<file path="config.mk">
export PLATFORM = asap7
export DESIGN_NAME = hazard_ctrl
export DESIGN_NICKNAME = d
export VERILOG_FILES = /design/src/rtl/hazard_ctrl.sv
export SDC_FILE = /design/constraint.sdc
export NUM_CORES = 1
export LEC_CHECK = 0
export BUFFER_PORTS_ARGS = -buffer_cell BUFx2_ASAP7_75t_R
export CELL_PAD_IN_SITES_DETAIL_PLACEMENT = 1
export CELL_PAD_IN_SITES_GLOBAL_PLACEMENT = 2
export CORE_MARGIN = 1.5
export CORE_UTILIZATION = 27
export CORNER = BC
export DETAILED_ROUTE_END_ITERATION = 16
export PLACE_DENSITY = 0.92
export SETUP_SLACK_MARGIN = 30.0
export SKIP_CTS_REPAIR_TIMING = 1
export SKIP_LAST_GASP = 1
export SYNTH_ARGS = -nofsm -noshare
export SYNTH_HDL_FRONTEND = slang
export SYNTH_SLANG_ARGS = --single-unit
</file>
<file path="constraint.sdc">
# times in ps, capacitances in fF
create_clock -name clk -period 269 [get_ports clk]
set_input_delay 53.8 -clock clk [delete_from_list [all_inputs] [get_ports clk]]
set_output_delay 53.8 -clock clk [all_outputs]
set_load 10 [all_outputs]
</file>
<file path="src/rtl/hazard_ctrl.sv">
// hazard_ctrl: 5-stage MIPS hazard unit (Tuse/Tnew stalls, D/E forwarding selects, HI/LO busy countdown).
// Latency: stall/enable/forward outputs are combinational same-cycle; md_busy is registered (start at t -> busy t+1..t+LAT).
// Backpressure: a stall drops en_PC/en_D and raises clr_E so a bubble enters E; optional HAZARD_STALL_CNT_EN adds stall_cnt.
module hazard_ctrl #(
    parameter int MULT_LAT = 5,
    parameter int DIV_LAT  = 10
) (
    input  logic        clk,
    input  logic        reset,
    // D stage sources
    input  logic [4:0]  rs_D,
    input  logic [4:0]  rt_D,
    input  logic [2:0]  tuse_rs_D,
    input  logic [2:0]  tuse_rt_D,
    input  logic        md_use_D,
    // E stage
    input  logic        rfwe_E,
    input  logic [4:0]  writeaddr_E,
    input  logic [2:0]  tnew_E,
    input  logic [4:0]  read1addr_E,
    input  logic [4:0]  read2addr_E,
    input  logic        md_start_E,
    input  logic        md_div_E,
    // M stage
    input  logic        rfwe_M,
    input  logic [4:0]  writeaddr_M,
    input  logic [2:0]  tnew_M,
    // W stage
    input  logic        rfwe_W,
    input  logic [4:0]  writeaddr_W,
    // controls
    output logic        en_PC,
    output logic        en_D,
    output logic        clr_E,
    output logic [1:0]  fwd_rs_D,
    output logic [1:0]  fwd_rt_D,
    output logic [1:0]  fwd_a_E,
    output logic [1:0]  fwd_b_E,
    output logic        md_busy
`ifdef HAZARD_STALL_CNT_EN
    ,
    output logic [31:0] stall_cnt
`endif
);

    // Countdown load values; anything above the 4-bit range is pinned at 15.
    localparam logic [3:0] L_MULT = (MULT_LAT > 15) ? 4'd15 : 4'(MULT_LAT);
    localparam logic [3:0] L_DIV  = (DIV_LAT  > 15) ? 4'd15 : 4'(DIV_LAT);

    // Forwarding select encodings
    localparam logic [1:0] FWD_D_RF = 2'd0;
    localparam logic [1:0] FWD_D_E  = 2'd1;
    localparam logic [1:0] FWD_D_M  = 2'd2;
    localparam logic [1:0] FWD_E_REG = 2'd0;
    localparam logic [1:0] FWD_E_M   = 2'd1;
    localparam logic [1:0] FWD_E_W   = 2'd2;

    // A stage "hits" a source when it writes the RF at that address; $0 is hardwired and never hits.
    function automatic logic f_hit(input logic we, input logic [4:0] wa, input logic [4:0] a);
        return we && (wa == a) && (a != 5'd0);
    endfunction

    logic       w_hit_e_rs;
    logic       w_hit_m_rs;
    logic       w_hit_e_rt;
    logic       w_hit_m_rt;
    logic       w_hit_m_a;
    logic       w_hit_w_a;
    logic       w_hit_m_b;
    logic       w_hit_w_b;
    logic       w_stall_rs;
    logic       w_stall_rt;
    logic       w_stall_md;
    logic       w_stall;
    logic [3:0] r_cnt;
    logic [3:0] w_cnt_nxt;

    // Address match of every consumer against every in-flight producer
    always_comb begin
        w_hit_e_rs = f_hit(rfwe_E, writeaddr_E, rs_D);
        w_hit_m_rs = f_hit(rfwe_M, writeaddr_M, rs_D);
        w_hit_e_rt = f_hit(rfwe_E, writeaddr_E, rt_D);
        w_hit_m_rt = f_hit(rfwe_M, writeaddr_M, rt_D);
        w_hit_m_a  = f_hit(rfwe_M, writeaddr_M, read1addr_E);
        w_hit_w_a  = f_hit(rfwe_W, writeaddr_W, read1addr_E);
        w_hit_m_b  = f_hit(rfwe_M, writeaddr_M, read2addr_E);
        w_hit_w_b  = f_hit(rfwe_W, writeaddr_W, read2addr_E);
    end

    // Stall when a producer's result arrives later than the D instruction needs it,
    // or when a HI/LO user would race an in-flight or starting mult/div.
    always_comb begin
        w_stall_rs = (w_hit_e_rs && (tuse_rs_D < tnew_E)) ||
                     (w_hit_m_rs && (tuse_rs_D < tnew_M));
        w_stall_rt = (w_hit_e_rt && (tuse_rt_D < tnew_E)) ||
                     (w_hit_m_rt && (tuse_rt_D < tnew_M));
        w_stall_md = md_use_D && (md_start_E || md_busy);
        w_stall    = w_stall_rs || w_stall_rt || w_stall_md;
    end

    // Freeze PC and D register and inject a bubble into E on a stall
    always_comb begin
        en_PC = !w_stall;
        en_D  = !w_stall;
        clr_E = w_stall;
    end

    // D-stage bypass: the youngest producer (E) wins; only ready values (tnew==0) are forwarded
    always_comb begin
        fwd_rs_D = FWD_D_RF;
        fwd_rt_D = FWD_D_RF;
        if (w_hit_e_rs && (tnew_E == 3'd0)) begin
            fwd_rs_D = FWD_D_E;
        end else if (w_hit_m_rs && (tnew_M == 3'd0)) begin
            fwd_rs_D = FWD_D_M;
        end
        if (w_hit_e_rt && (tnew_E == 3'd0)) begin
            fwd_rt_D = FWD_D_E;
        end else if (w_hit_m_rt && (tnew_M == 3'd0)) begin
            fwd_rt_D = FWD_D_M;
        end
    end

    // E-stage bypass: M beats W; W data is always final so it needs no Tnew check
    always_comb begin
        fwd_a_E = FWD_E_REG;
        fwd_b_E = FWD_E_REG;
        if (w_hit_m_a && (tnew_M == 3'd0)) begin
            fwd_a_E = FWD_E_M;
        end else if (w_hit_w_a) begin
            fwd_a_E = FWD_E_W;
        end
        if (w_hit_m_b && (tnew_M == 3'd0)) begin
            fwd_b_E = FWD_E_M;
        end else if (w_hit_w_b) begin
            fwd_b_E = FWD_E_W;
        end
    end

    // HI/LO countdown next value: a new start always reloads, otherwise count down to zero
    always_comb begin
        w_cnt_nxt = r_cnt;
        if (md_start_E) begin
            w_cnt_nxt = md_div_E ? L_DIV : L_MULT;
        end else if (r_cnt != 4'd0) begin
            w_cnt_nxt = r_cnt - 4'd1;
        end
    end

    // HI/LO countdown register; reset beats a simultaneous start
    always_ff @(posedge clk) begin
        if (reset) begin
            r_cnt <= 4'd0;
        end else begin
            r_cnt <= w_cnt_nxt;
        end
    end

    assign md_busy = (r_cnt != 4'd0);

`ifdef HAZARD_STALL_CNT_EN
    logic [31:0] r_stall_cnt;

    // Free-running count of stalled cycles; wraps naturally at 2^32
    always_ff @(posedge clk) begin
        if (reset) begin
            r_stall_cnt <= 32'd0;
        end else if (w_stall) begin
            r_stall_cnt <= r_stall_cnt + 32'd1;
        end
    end

    assign stall_cnt = r_stall_cnt;
`endif

endmodule

</file>
* After elaboration in Yosys (flattened, before gate mapping)
Index checks and enable logic that the tools add are counted.
** Word-level totals
- Bits in registers :: 4
- Latch bits :: 0
- Bits in writable memories :: 0
- ROM bits :: 0
- Bits of input ports :: 55
- Output and inout bits :: 12
- Logic and storage cells :: 66
- Memories kept :: 0
** Operators by class
- Add/sub/neg operators :: 1
- Multipliers :: 0
- Divide/modulo/power cells :: 0
- Order comparisons :: 4
- Eq/ne operators :: 8
- Shifts and indexed selects :: 0
- Multiplexer cells :: 11
- Bitwise logic cells :: 0
- Reduce and logical (&&, ||, !) cells :: 41
** Operator list (count)
- == test 5 bit :: 8
- logical AND 1 bit :: 27
- nonzero test 5 bit :: 4
- 2-to-1 mux 2 bit :: 8
- less-than comparator 3 bit :: 4
- 2-to-1 mux 4 bit :: 3
- logical NOT 3 bit :: 2
- logical OR 1 bit :: 5
- nonzero test 4 bit :: 1
- subtractor 4 x 1 -> 4 bit (second input constant) :: 1
- nonzero test 2 bit :: 1
- logical NOT 1 bit :: 1

* Logic depth before layout (Yosys ltp)
Gate-level depths: netlist of run 1.
- Depth after elaboration :: 8
- Mapped depth :: 6
- Gate-level depth less buffers :: 5

* Worst setup path before layout of run 1
Ideal clock, no wire load.
- Kind :: input to output
- Start :: in rt_D[0]
- End :: out en_PC
- Arrival time :: 226.2 ps
- Slack :: -11.0 ps
- Stages :: 6
- Path through :: OR5x1 -> AND3x2 -> OA211x2 -> AOI22x1 -> AND4x1 -> BUFx2
** Between the ends
- Cells in the longest elaborated chain, start to end :: 8
- Elaborated cells on any way between the ends :: 13
** RTL lines
- start: declaration :: line 12 : input logic [4:0] rt_D,
- == test 5 bit :: line 60 : return we && (wa == a) && (a != 5'd0);
- logical AND 1 bit (2 in series) :: line 60
- logical AND 1 bit, on equally long branches :: line 95, 96
- logical OR 1 bit * :: line 95 : w_stall_rt = (w_hit_e_rt && (tuse_rt_D < tnew_E)) ||
- logical OR 1 bit * (2 in series) :: line 98 : w_stall = w_stall_rs || w_stall_rt || w_stall_md;
- logical NOT 1 bit *
- end: declaration :: line 32 : output logic en_PC,
Every way passes the cells marked *; elsewhere a longest branch is shown, timed or not.

* Worst setup path in the final report of run 1
- Start :: in rt_D[1]
- End :: out clr_E
** Between the ends
- Cells in the longest elaborated chain, start to end :: 7
- Elaborated cells on any way between the ends :: 12
** RTL lines
- == test 5 bit :: line 60
- logical AND 1 bit (2 in series) :: line 60
- logical AND 1 bit, on equally long branches :: line 95, 96
- logical OR 1 bit * :: line 95
- logical OR 1 bit * (2 in series) :: line 98
- end: declaration :: line 34 : output logic clr_E,
Marks and branches as above.

==> run summary, run 1 <==
The flow ran to the end, and the final reports show no timing, DRC or antenna violations. The synthesized design contains 4 register bits. The cell area after technology mapping came out at around 17 µm². The initial core utilization is about 28%.

The normalized max-slew margin is 89.1%. For this run, the slowest stage of the critical path takes 35 ps. The yosys synthesis warning count came out at 1. The mean area per synthesized cell is roughly 0.12 µm². When the netlist entered floorplanning its net count stood at roughly 190.

In the synthesized netlist, the number of instances is about 140. The worst setup path is captured at an output pin. Final hold analysis gives a worst-case slack of about 40 ps. The critical path is of the input pin to output pin type. The floorplan has 28 rows.

Ranked by total cell area, the synthesized netlist is headed by XNOR2x2_ASAP7_75t_R (38%), AND4x1_ASAP7_75t_R (7.4%), DFFHQNx1_ASAP7_75t_R (7.1%), INVx1_ASAP7_75t_R (4.5%), NAND2x1_ASAP7_75t_R (3.7%). The area of the core came out at just under 60 µm². The count of placed standard cells in the final layout, fillers left out came out at between 200 and 300.

The power share of the combinational group came out at a little under three quarters. The number of buffers and inverters on the critical path came out at 2. The tree is rooted in a BUFx2_ASAP7_75t_R. The switching power total came out at 63.9 µW.

The overall die width is around 11 µm. The largest family of logic cells by synthesized area is XOR/XNOR gates. The switching fraction of total power is a little over a third. The area growth from synthesis to layout came out at 52.6%. The adder-cell area share of the yosys netlist came out at 0%. The clock latency on the worst-skew pair came out at between 20 and 30 ps.

The minimum period implied by the final worst setup slack came out at around 260 ps. Along the worst path, the maximum fanout reaches 3. The number of cells after detailed placement came out at 268. The synthesized netlist devotes roughly 39% of its cell area to XOR and XNOR gates. TritonCTS built the clock tree. The number of nets in the finished design came out at about 270. The synthesized-area fraction occupied by ao, oa, aoi and oai cells is between 15 and 20%. The share of flip-flops with an asynchronous set or reset after synthesis is 0%. The final global-route overflow total came out at 0. The kind of cell with the highest combined delay along the critical path is simple AND/OR/NAND/NOR gates. The violation count after the first detailed-route iteration came out at 19. The via count came out at about 1,500.

The routed wirelength normalized by instance count came out at roughly 1.7 µm. The number of clock sinks seen by CTS came out at 4. The worst hold path belongs to the class input pin to flop. The clock network burns 13.2% of the power. The clock passes through at most 2 buffers. The proportion of synthesized chip area in sequential cells is slightly above 7%.

67 I/O pins were placed. The multi-input combinational cells in the finished layout cover a total of approximately 15 µm². The post-detailed-placement half-perimeter wirelength came out at around 450 µm.

r_cnt holds more flip-flops than any other register. The simple logic cell fraction of the synthesized area is between 30% and 40%. The detailed-router iteration count before antenna repair came out at 4. The number of different library cells used by synthesis comes to 28. The floorplan step defined a die boundary enclosing 117 µm². The first-pass GRT wire length came out at between 700 and 800 µm. The setup clock skew after layout is 0.743 ps. Cell internal power was estimated by the tool at around 110 µW. The global routing usage summed across all routing layers is under 10%.

The final period utilization came out at a little over nine tenths. The total leakage power came out at between 15 and 20 nW. The number of buffers inserted by port buffering is 66.

The worst setup path is launched from an input pin. The flip-flop count of the largest register after layout came out at 4. The largest total area in the synthesized netlist belongs to XNOR2x2_ASAP7_75t_R. The pin count of the biggest net entering global routing is 8. The signal on the critical path passes through BUFx6f, OR5x1, AND3x2, OA211x2, AO22x2, OR4x2, BUFx6f. The commonest cells after synthesis are XNOR2x2_ASAP7_75t_R (39), INVx1_ASAP7_75t_R (17), AND4x1_ASAP7_75t_R (12). For this run, the leading register cell type out of synthesis is DFFHQNx1_ASAP7_75t_R. The DRC violation count after routing came out at 0.

Dividing the detail-routed via count by the number of cells gives about 5.6. The share of Yosys cell area claimed by the top area cell type came out at approximately 38%. The final number of hold-violating endpoints was 0. The slowest stage of the critical path is the OR5x1_ASAP7_75t_R cell.

The critical path required time came out at between 200 and 250 ps. Cells with a size suffix above 1 make up 65.6% of the layout. Dividing total power by cell area gives a power density of around 7100 nW/µm². The number of global-route vias before repair is approximately 1,700. The remaining antenna violation count after routing is 0. The maximum level of the CTS H-tree came out at 1.

Power comes to 179 µW. The slew at the pin with the worst max-slew slack came out at around 35 ps. The sequential share of power came out at 14.9%. The max-slew violation count is 0. The largest registers in the layout are r_cnt x4. For this block, the routed nets add up to 472 µm of wire. The most common cell in the synthesized netlist is XNOR2x2_ASAP7_75t_R. At the end of routability-driven placement, the weighted congestion stood at between 0.5 and 0.6. The maximum VDD drop came out at roughly 1.2 mV.

The number of buffers created by CTS came out at 3. The most used cell along the critical path is BUFx6f_ASAP7_75t_R. Data arrives at the worst endpoint at between 200 and 250 ps. In the final layout, flip-flops and latches occupy approximately 1.2 µm². The number of max-cap violations came out at 0.

The number of diodes is 0. Setup repair after global routing could not meet its margin everywhere. The die extent in y came out at 10.8 µm. The count of final setup violators is 0. The count of filler cells inserted in the layout is between 400 and 500.

The maximum clock frequency came out at between 3000 and 4000 MHz. The clock-pin slew reported for the worst setup and hold paths after clock tree synthesis is roughly 7 ps.
==> kinds of logic (layout without fill, tap and decap cells) <==
group	after synthesis	in the layout
compound gates	23	23
xor+xnor	40	40
buf+inv	18	96
flops	4	4
simple gates	52	52
==> per-layer routing <==
metal	GRT usage (%)	vias up	routed length, µm
M5	3.85	0	59
M3	9.98	86	219
M6	0	0	0
M1	-	642	-
M4	1.35	50	27
M7	0	-	0
M2	9.28	741	167
==> power groups by stage <==
stage / Combinational (mW) / Clock, mW / Sequential [mW]
after floorplan: 0.0822 / 0 / 0.0268
after global placement: 0.122 / 0 / 0.0269
after detailed placement: 0.123 / 0 / 0.0270
after CTS: 0.123 / 0.0237 / 0.0265
after global routing: 0.134 / 0.0248 / 0.0266
final: 0.129 / 0.0235 / 0.0265
==> cells in the final DEF (no fill, tap or decap), types with 2 or more instances in the layout <==
cell type	instances
BUFx3_ASAP7_75t_R	20
AND4x1_ASAP7_75t_R	9
XNOR2x2_ASAP7_75t_R	39
OR3x1_ASAP7_75t_R	4
AO31x2_ASAP7_75t_R	2
INVx1_ASAP7_75t_R	17
OA211x2_ASAP7_75t_R	4
OA21x2_ASAP7_75t_R	3
AND2x2_ASAP7_75t_R	4
NOR2x2_ASAP7_75t_R	2
NOR3x1_ASAP7_75t_R	2
NOR2x1_ASAP7_75t_R	5
NAND2x1_ASAP7_75t_R	7
AND4x2_ASAP7_75t_R	3
AO21x1_ASAP7_75t_R	6
AND3x1_ASAP7_75t_R	6
BUFx2_ASAP7_75t_R	48
OR5x1_ASAP7_75t_R	5
NAND3x1_ASAP7_75t_R	2
DFFHQNx1_ASAP7_75t_R	4
BUFx6f_ASAP7_75t_R	9
==> stage by stage <==
stage	TNS, ps	setup slack [ps]	area, µm²	utilization, %
3_5_place_dp	-6.15	-6.15	23.9	40.7
3_3_place_gp	-6.51	-6.51	23.9	40.7
6_report	0	5.54	25.2	42.9
4_1_cts	-6.20	-6.20	24.2	41.1
2_1_floorplan	0	9.92	16.8	-
5_1_grt	0	2.43	25.2	42.9
==> final cells by class <==
type,instances,share of cell area (%)
inverter,17,2.95
clock buffer,3,0.868
timing repair buffer,76,26.7
multi-input combinational,115,58.4
tap,56,6.48
sequential,4,4.63
==> path summary, 6_finish.rpt <==
| path | start | endpoint | slack [ps] | cells after the start |
|---|---|---|---|---|
| worst max-delay path | rt_D[1] | clr_E | 6 | 7 |
| worst min-delay path | reset | r_cnt[3]$_SDFFE_PP0P_ | 40 | 2 |
| worst max register to register | r_cnt[1]$_SDFFE_PP0P_ | r_cnt[1]$_SDFFE_PP0P_ | 117 | 5 |
| worst min register to register | r_cnt[3]$_SDFFE_PP0P_ | r_cnt[3]$_SDFFE_PP0P_ | 55 | 2 |
Note: power is estimated with default switching activity, not from simulation.
==> inputs of run 2 (changes only) <==
Settings changed: CORE_UTILIZATION 27 to 28, CTS_BUF_LIST from default to BUFx8_ASAP7_75t_R, PLACE_DENSITY 0.92 to 0.94.
==> run summary, run 2 (synthesized netlist as in run 1, its figures left out) <==
The startpoint type of the worst setup path is an input pin. The remaining antenna violation count after routing came out at 0 (unchanged). The maximum clock frequency was 3790 MHz (-0.17%). The first-pass GRT wire length was 733 µm (-0.27%). The run finished with clean final reports. The final worst setup slack is 5.10 ps (-0.443 ps). The clock tree from TritonCTS is done. The maximum clock path buffer count is 2 (unchanged).

The largest driver fanout on the critical path was 2 (-1). The setup clock skew after layout was 0.472 ps (-0.271 ps). The floorplan row count was 28 (unchanged). The number of nets in the finished design came out at 272 (unchanged).

The number of buffers created by CTS came out at 3 (unchanged). The cell count along the critical path came out at 7 (unchanged). Setup repair after global routing could not meet its margin everywhere. The initial core utilization came out at 28.5% (+0.40 points).

The commonest non-fill, non-tap cell in the layout is BUFx2_ASAP7_75t_R. The slew at the pin with the worst max-slew slack is 35.6 ps (+0.648 ps). The number of buffers inserted by port buffering came to 66 (unchanged). The number of max-cap violations came to 0 (unchanged). The final number of hold-violating endpoints is 0 (unchanged).

In this design, the largest share of critical-path delay is due to simple AND/OR/NAND/NOR gates. The placer's final routability congestion estimate came out at 0.543 (-2.1%). The DRC violation count after routing came out at 0 (unchanged).

The flip-flop count of the largest register after layout is 4 (unchanged). The number of buffers and inverters on the critical path came to 2 (unchanged). The total leakage power is 18.3 nW (+3.1%). The pin count of the biggest net entering global routing came out at 8 (unchanged). The wire length on M2 is 175 µm (+4.8%). CTS placed an instance of BUFx8_ASAP7_75t_R at the clock tree root.

The critical path required time is 215 ps (about the same). The via count came to 1,594 (+4.9%). The die extent in y is 10.7 µm (-1.3%). The normalized max-slew margin was 88.9% (-0.20 points). The I/O pin count is 67 (unchanged).

The clock latency on the worst-skew pair came out at 31 ps (+5 ps). The maximum VDD drop is 1.74 mV (+44%). The routed wirelength normalized by instance count came to 1.78 µm (+2.1%). The critical setup path kind is input pin to output pin.

The post-detailed-placement half-perimeter wirelength came out at 438 µm (-1.6%). The count of final setup violators came to 0 (unchanged). In this run the worst hold path is classified as input pin to flop. The area of the die came out at 114 µm² (-2.6%). The M4 wirelength from detailed routing is 34 µm (+26%). The minimum period implied by the final worst setup slack is 264 ps (+0.443 ps).

The wire length on M3 is 222 µm (+1.4%). The total power per unit cell area came out at 8440 nW/µm² (+19%). The number of clock sinks seen by CTS came to 4 (unchanged). The number of diodes came to 0 (unchanged).

On the critical path, the stage with the largest delay is an instance of OR5x1_ASAP7_75t_R. The cell count of the worst hold path was 2 (unchanged). The area of the core came out at 58.0 µm² (-1.4%). The global routing usage summed across all routing layers is 5.08% (+0.070 points). The signal on the critical path passes through BUFx12f, OR5x1, AND3x2, OA211x2, AO22x1, OR4x2, BUFx6f. The average via count per standard cell came to 5.88 (+4.9%). The fraction of layout cells with a size suffix above 1 came to 66.0% (+0.47 points). Relative to the synthesized area, the layout overhead comes to 56.9%. Leaving out fill and tap cells, the most frequent cells in the layout are BUFx2_ASAP7_75t_R (45), XNOR2x2_ASAP7_75t_R (39), BUFx3_ASAP7_75t_R (18), INVx1_ASAP7_75t_R (17), BUFx6f_ASAP7_75t_R (10). The delay contributed by the slowest stage of the critical path is 35 ps (about the same). The number of global-route vias before repair is 1,665 (+0.060%). The depth of the worst register-to-register path is 5 (unchanged). The overall die width came to 10.7 µm (-1.3%). The final period utilization came out at 98.1% (+0.16 points). The max-slew violation count is 0 (unchanged). The total wire length came to 482 µm (+2.1%). The final global-route overflow total is 0 (unchanged). The worst setup slack after placement is -6.73 ps (-0.587 ps). The clock-pin slew reported for the worst setup and hold paths after clock tree synthesis came out at 6 ps (about the same). The largest register by flop count is r_cnt.

The worst path arrival time is 210 ps (about the same). The worst setup path is captured at an output pin. The final setup TNS is 0 ps (unchanged).

The violation count after the first detailed-route iteration was 21 (+2). The largest registers in the layout are r_cnt x4. The detailed-router iteration count before antenna repair is 2 (-2). The maximum level of the CTS H-tree came out at 1 (unchanged). The overall power consumption came out at 219 µW (+22%).
-- run 2: cell type report --
class                           count  area (µm²)
Tap cell                           56        1.63
Inverter                           17       0.744
Multi-Input combinational cell    115        14.9
Sequential cell                     4        1.17
Timing Repair Buffer               76        6.95
Fill cell                         407        32.0
Clock buffer                        3       0.525
-- run 2: worst paths after layout --
| path | from | to | slack [ps] |
|---|---|---|---|
| min | reset | r_cnt[3]$_SDFFE_PP0P_ | 35 |
| min reg2reg | r_cnt[3]$_SDFFE_PP0P_ | r_cnt[3]$_SDFFE_PP0P_ | 55 |
| max reg2reg | r_cnt[1]$_SDFFE_PP0P_ | r_cnt[1]$_SDFFE_PP0P_ | 118 |
| max | rt_D[1] | clr_E | 5 |
-- run 2: worst register-to-register path: cells and delay by family, from the launching register on --
kind / cells / stage delay, ps
AO/OA/AOI/OAI: 2 / 38
XOR/XNOR: 1 / 26
flip-flops: 1 / 42
AND/OR/NAND/NOR: 2 / 36
-- run 2: routing by layer --
| metal | share of wire (%) | GRT usage, % |
|---|---|---|
| M2 | 36 | 9.78 |
| M3 | 46 | 9.74 |
| M4 | 7.1 | 1.51 |
| M5 | 10 | 3.90 |
| M6 | 0 | 0 |
| M7 | 0 | 0 |
-- run 2: power breakdown --
group          total (mW)  switching (mW)  internal (mW)
combinational       0.132          0.0544         0.0771
sequential         0.0265         0.00159         0.0249
clock              0.0607          0.0107         0.0501
total               0.219          0.0666          0.152
-- run 2: metrics by stage --
step	utilization (%)	hold slack, ps	cell area (µm²)	instances
floorplan	-	48.5	16.8	137
global placement	41.1	54.4	23.9	267
detailed placement	41.1	55.0	23.9	267
CTS	42.1	34.6	24.4	270
global route	44.7	34.9	25.9	271
finish	44.7	34.7	25.9	271
==> inputs of run 3 (changes only) <==
Settings changed: ABC_AREA from default to 1, CORE_UTILIZATION 28 to 30, PLACE_DENSITY 0.94 to 0.93.
==> run summary, run 3 <==
The flow ran to the end, and the final reports show no timing, DRC or antenna violations. The total wire length came out at 595 µm (+23%). The routed wirelength normalized by instance count came to 1.59 µm (-11%). By area, the combinational part of the netlist is dominated by simple AND/OR/NAND/NOR gates. The number of global-route vias before repair came out at 2,173 (+31%). The area of the core is 80.4 µm² (+39%).

The clock-pin slew reported for the worst setup and hold paths after clock tree synthesis is 7 ps (about the same). The max-slew violation count is 0 (unchanged). Counting instances in the post-synthesis netlist gives the leading cell types as INVx1_ASAP7_75t_R (44), NOR2x1_ASAP7_75t_R (43), NAND2x1_ASAP7_75t_R (29). The placer's final routability congestion estimate came out at 0.550 (+1.4%). The I/O pin count came to 67 (unchanged). The count of final setup violators is 0 (unchanged).

The worst hold slack came out at 46.2 ps (+11.5 ps). The setup clock skew after layout is 0.765 ps (+0.292 ps). Clock tree synthesis selected as its root buffer the cell BUFx8_ASAP7_75t_R. The mean area per synthesized cell came out at 0.105 µm² (-13%). The worst setup slack after placement is 20.0 ps (+26.7 ps). The xor-xnor portion of the synthesized cell area is 20.6% (-18 points). The post-route cell area came out at 33.2 µm² (+28%). The share of Yosys cell area claimed by the top area cell type is 15.4% (-23 points). The yosys synthesis warning count came out at 1 (unchanged).

The clock latency on the worst-skew pair is 31 ps (about the same). The maximum clock frequency came out at 4210 MHz (+11%). The global routing usage summed across all routing layers came to 5.00% (-0.075 points). The number of diodes came out at 0 (unchanged).

The most frequent cell after synthesis is INVx1_ASAP7_75t_R. The number of nets produced by synthesis came out at 288 (+50%). The number of max-cap violations came to 0 (unchanged). The flip-flop count of the largest register after layout was 4 (unchanged). The critical path required time came to 215 ps (about the same). Setup repair after global routing could not meet its margin everywhere. The simple logic cell fraction of the synthesized area is 47.6% (+16 points).

The normalized max-slew margin came out at 88.6% (-0.30 points). The cell area after technology mapping came to 24.5 µm² (+48%). The biggest area contributor in the post-synthesis netlist is NOR2x1_ASAP7_75t_R. The final worst setup slack is 31.4 ps (+26.3 ps). The average via count per standard cell is 5.31 (-9.7%). The final number of hold-violating endpoints came out at 0 (unchanged). The DRC violation count after routing is 0 (unchanged). In this run the critical register-to-register path is launched from r_cnt[0]$_SDFFE_PP0P_. The via count is 1,987 (+25%). The critical path ends at clr_E. The depth of the worst register-to-register path came out at 6 (+1).

The remaining antenna violation count after routing came out at 0 (unchanged). The pin count of the biggest net entering global routing is 7 (-1). The floorplan row count came to 33 (+18%). The final setup TNS came out at 0 ps (unchanged). In the synthesized netlist the dominant register cell turns out to be DFFHQNx1_ASAP7_75t_R. The fraction of layout cells with a size suffix above 1 came out at 46.1% (-20 points). The top cell types in the final layout, fill and taps aside, are BUFx2_ASAP7_75t_R (46), NOR2x1_ASAP7_75t_R (42), INVx1_ASAP7_75t_R (40), NAND2x1_ASAP7_75t_R (27), BUFx3_ASAP7_75t_R (20). In this run the critical register-to-register path is captured at r_cnt[0]$_SDFFE_PP0P_. Ranked by total cell area, the synthesized netlist is headed by NOR2x1_ASAP7_75t_R (15%), NAND2x1_ASAP7_75t_R (10%), XNOR2x2_ASAP7_75t_R (9.2%), INVx1_ASAP7_75t_R (7.9%), XOR2x2_ASAP7_75t_R (7.9%). The proportion of synthesized chip area in sequential cells was 4.76% (-2.3 points). The class of the tightest hold or removal check is input pin to flop. The startpoint type of the worst setup path is an input pin. The worst path arrival time came out at 184 ps (-26 ps). From synthesis to final layout, the design area changed by 35.5%. The maximum level of the CTS H-tree came out at 1 (unchanged). The count of different cell masters after synthesis was 33 (+18%). The maximum VDD drop is 3.05 mV (+75%).

The number of buffers created by CTS came to 3 (unchanged). TritonCTS built the clock tree. The adder-cell area share of the yosys netlist was 2.14% (+2.1 points). The synthesized-area fraction occupied by ao, oa, aoi and oai cells is 14.7% (-3.0 points). The number of nets in the finished design came out at 365 (+34%).

The most critical setup path has its startpoint at rs_D[2]. The total power per unit cell area is 7830 nW/µm² (-7.3%). The die extent in y came out at 12.0 µm (+13%). The largest driver fanout on the critical path came to 3 (+1). STA classifies the critical path endpoint as an output pin. The utilization after layout is 41.3% (-3.4 points). The detailed-router iteration count before antenna repair is 2 (unchanged). The number of buffers inserted by port buffering came out at 66 (unchanged). Counting flops per register, the top entry is r_cnt. The slew at the pin with the worst max-slew slack is 36.6 ps (+0.969 ps). The final global-route overflow total is 0 (unchanged). The final period utilization is 88.3% (-9.8 points). The violation count after the first detailed-route iteration is 8 (-62%). The maximum clock path buffer count is 2 (unchanged). The post-detailed-placement half-perimeter wirelength is 555 µm (+27%). The share of flip-flops with an asynchronous set or reset after synthesis came to 0% (unchanged). The synthesized netlist cell count was 233 (+70%). The flip-flop and latch count after synthesis came out at 4 (unchanged). The minimum period implied by the final worst setup slack came out at 238 ps (-26.3 ps). The overall die width is 12.0 µm (+13%).

The cell count of the worst hold path came out at 3 (+1). The library cell used most frequently in the layout, excluding fill and tap cells, is BUFx2_ASAP7_75t_R. The initial core utilization came out at 30.5% (+2.0 points). The reg2reg setup slack is 131 ps (+13 ps).

The number of clock sinks seen by CTS is 4 (unchanged). The critical path in this run is classified as input pin to output pin. The first-pass GRT wire length is 969 µm (+32%).

The post-placement cell area is 31.0 µm² (+30%). The largest registers in the layout are r_cnt x4. The total leakage power is 21.8 nW (+19%).

The area of the die is 145 µm² (+27%).
==> run 3: area by class of cell <==
| cell class | count | area (µm²) |
|---|---|---|
| clock buffers | 3 | 0.525 |
| fillers | 585 | 47.2 |
| inverters | 50 | 2.38 |
| multi-input cells | 177 | 21.1 |
| flip-flops and latches | 4 | 1.17 |
| well taps | 66 | 1.92 |
| repair buffers | 74 | 6.12 |
==> run 3: worst min-delay path by stage <==
stage,from,end,slack (ps)
2_1_floorplan,r_cnt[0]$_SDFFE_PP0P_,r_cnt[0]$_SDFFE_PP0P_,51
3_3_place_gp,r_cnt[0]$_SDFFE_PP0P_,r_cnt[0]$_SDFFE_PP0P_,53
3_5_place_dp,r_cnt[0]$_SDFFE_PP0P_,r_cnt[0]$_SDFFE_PP0P_,54
4_1_cts,reset,r_cnt[1]$_SDFFE_PP0P_,45
5_1_grt,reset,r_cnt[1]$_SDFFE_PP0P_,47
6_report,reset,r_cnt[1]$_SDFFE_PP0P_,46
==> run 3: layer usage <==
metal	wire length, µm	vias to the layer above	global-route usage [%]	part of all wire (%)
M4	70	28	2.97	12
M2	207	1009	9.42	35
M5	38	0	2.12	6.4
M6	0	0	0	0
M1	-	864	-	-
M3	279	86	9.93	47
M7	0	-	0	0
==> run 3: cell families after synthesis <==
logic type,Yosys count
compound gates,31
xor+xnor,31
fa+ha+maj,4
buf+inv,52
flops,4
simple gates,111
==> run 3: metrics by stage <==
stage | cells | power, mW
global placement | 363 | 0.182
detailed placement | 363 | 0.183
finish | 374 | 0.260
global route | 374 | 0.269
floorplan | 233 | 0.142
CTS | 366 | 0.244
==> run 3: critical path, cell delays in order <==
cell                 delay, ps
BUFx2_ASAP7_75t_R           16
XNOR2x2_ASAP7_75t_R         30
AND2x4_ASAP7_75t_R          14
AND2x4_ASAP7_75t_R          14
NAND2x1_ASAP7_75t_R          9
NOR2x1_ASAP7_75t_R           9
NOR2x1_ASAP7_75t_R          12
NAND2x2_ASAP7_75t_R          7
BUFx6f_ASAP7_75t_R          16
==> run 3: power breakdown <==
part / leakage [nW] / total (mW) / internal, mW / switching [mW]
Combinational: 20.7 / 0.171 / 0.0838 / 0.0868
Clock: 0.457 / 0.0619 / 0.0501 / 0.0118
Sequential: 0.642 / 0.0273 / 0.0253 / 0.00198
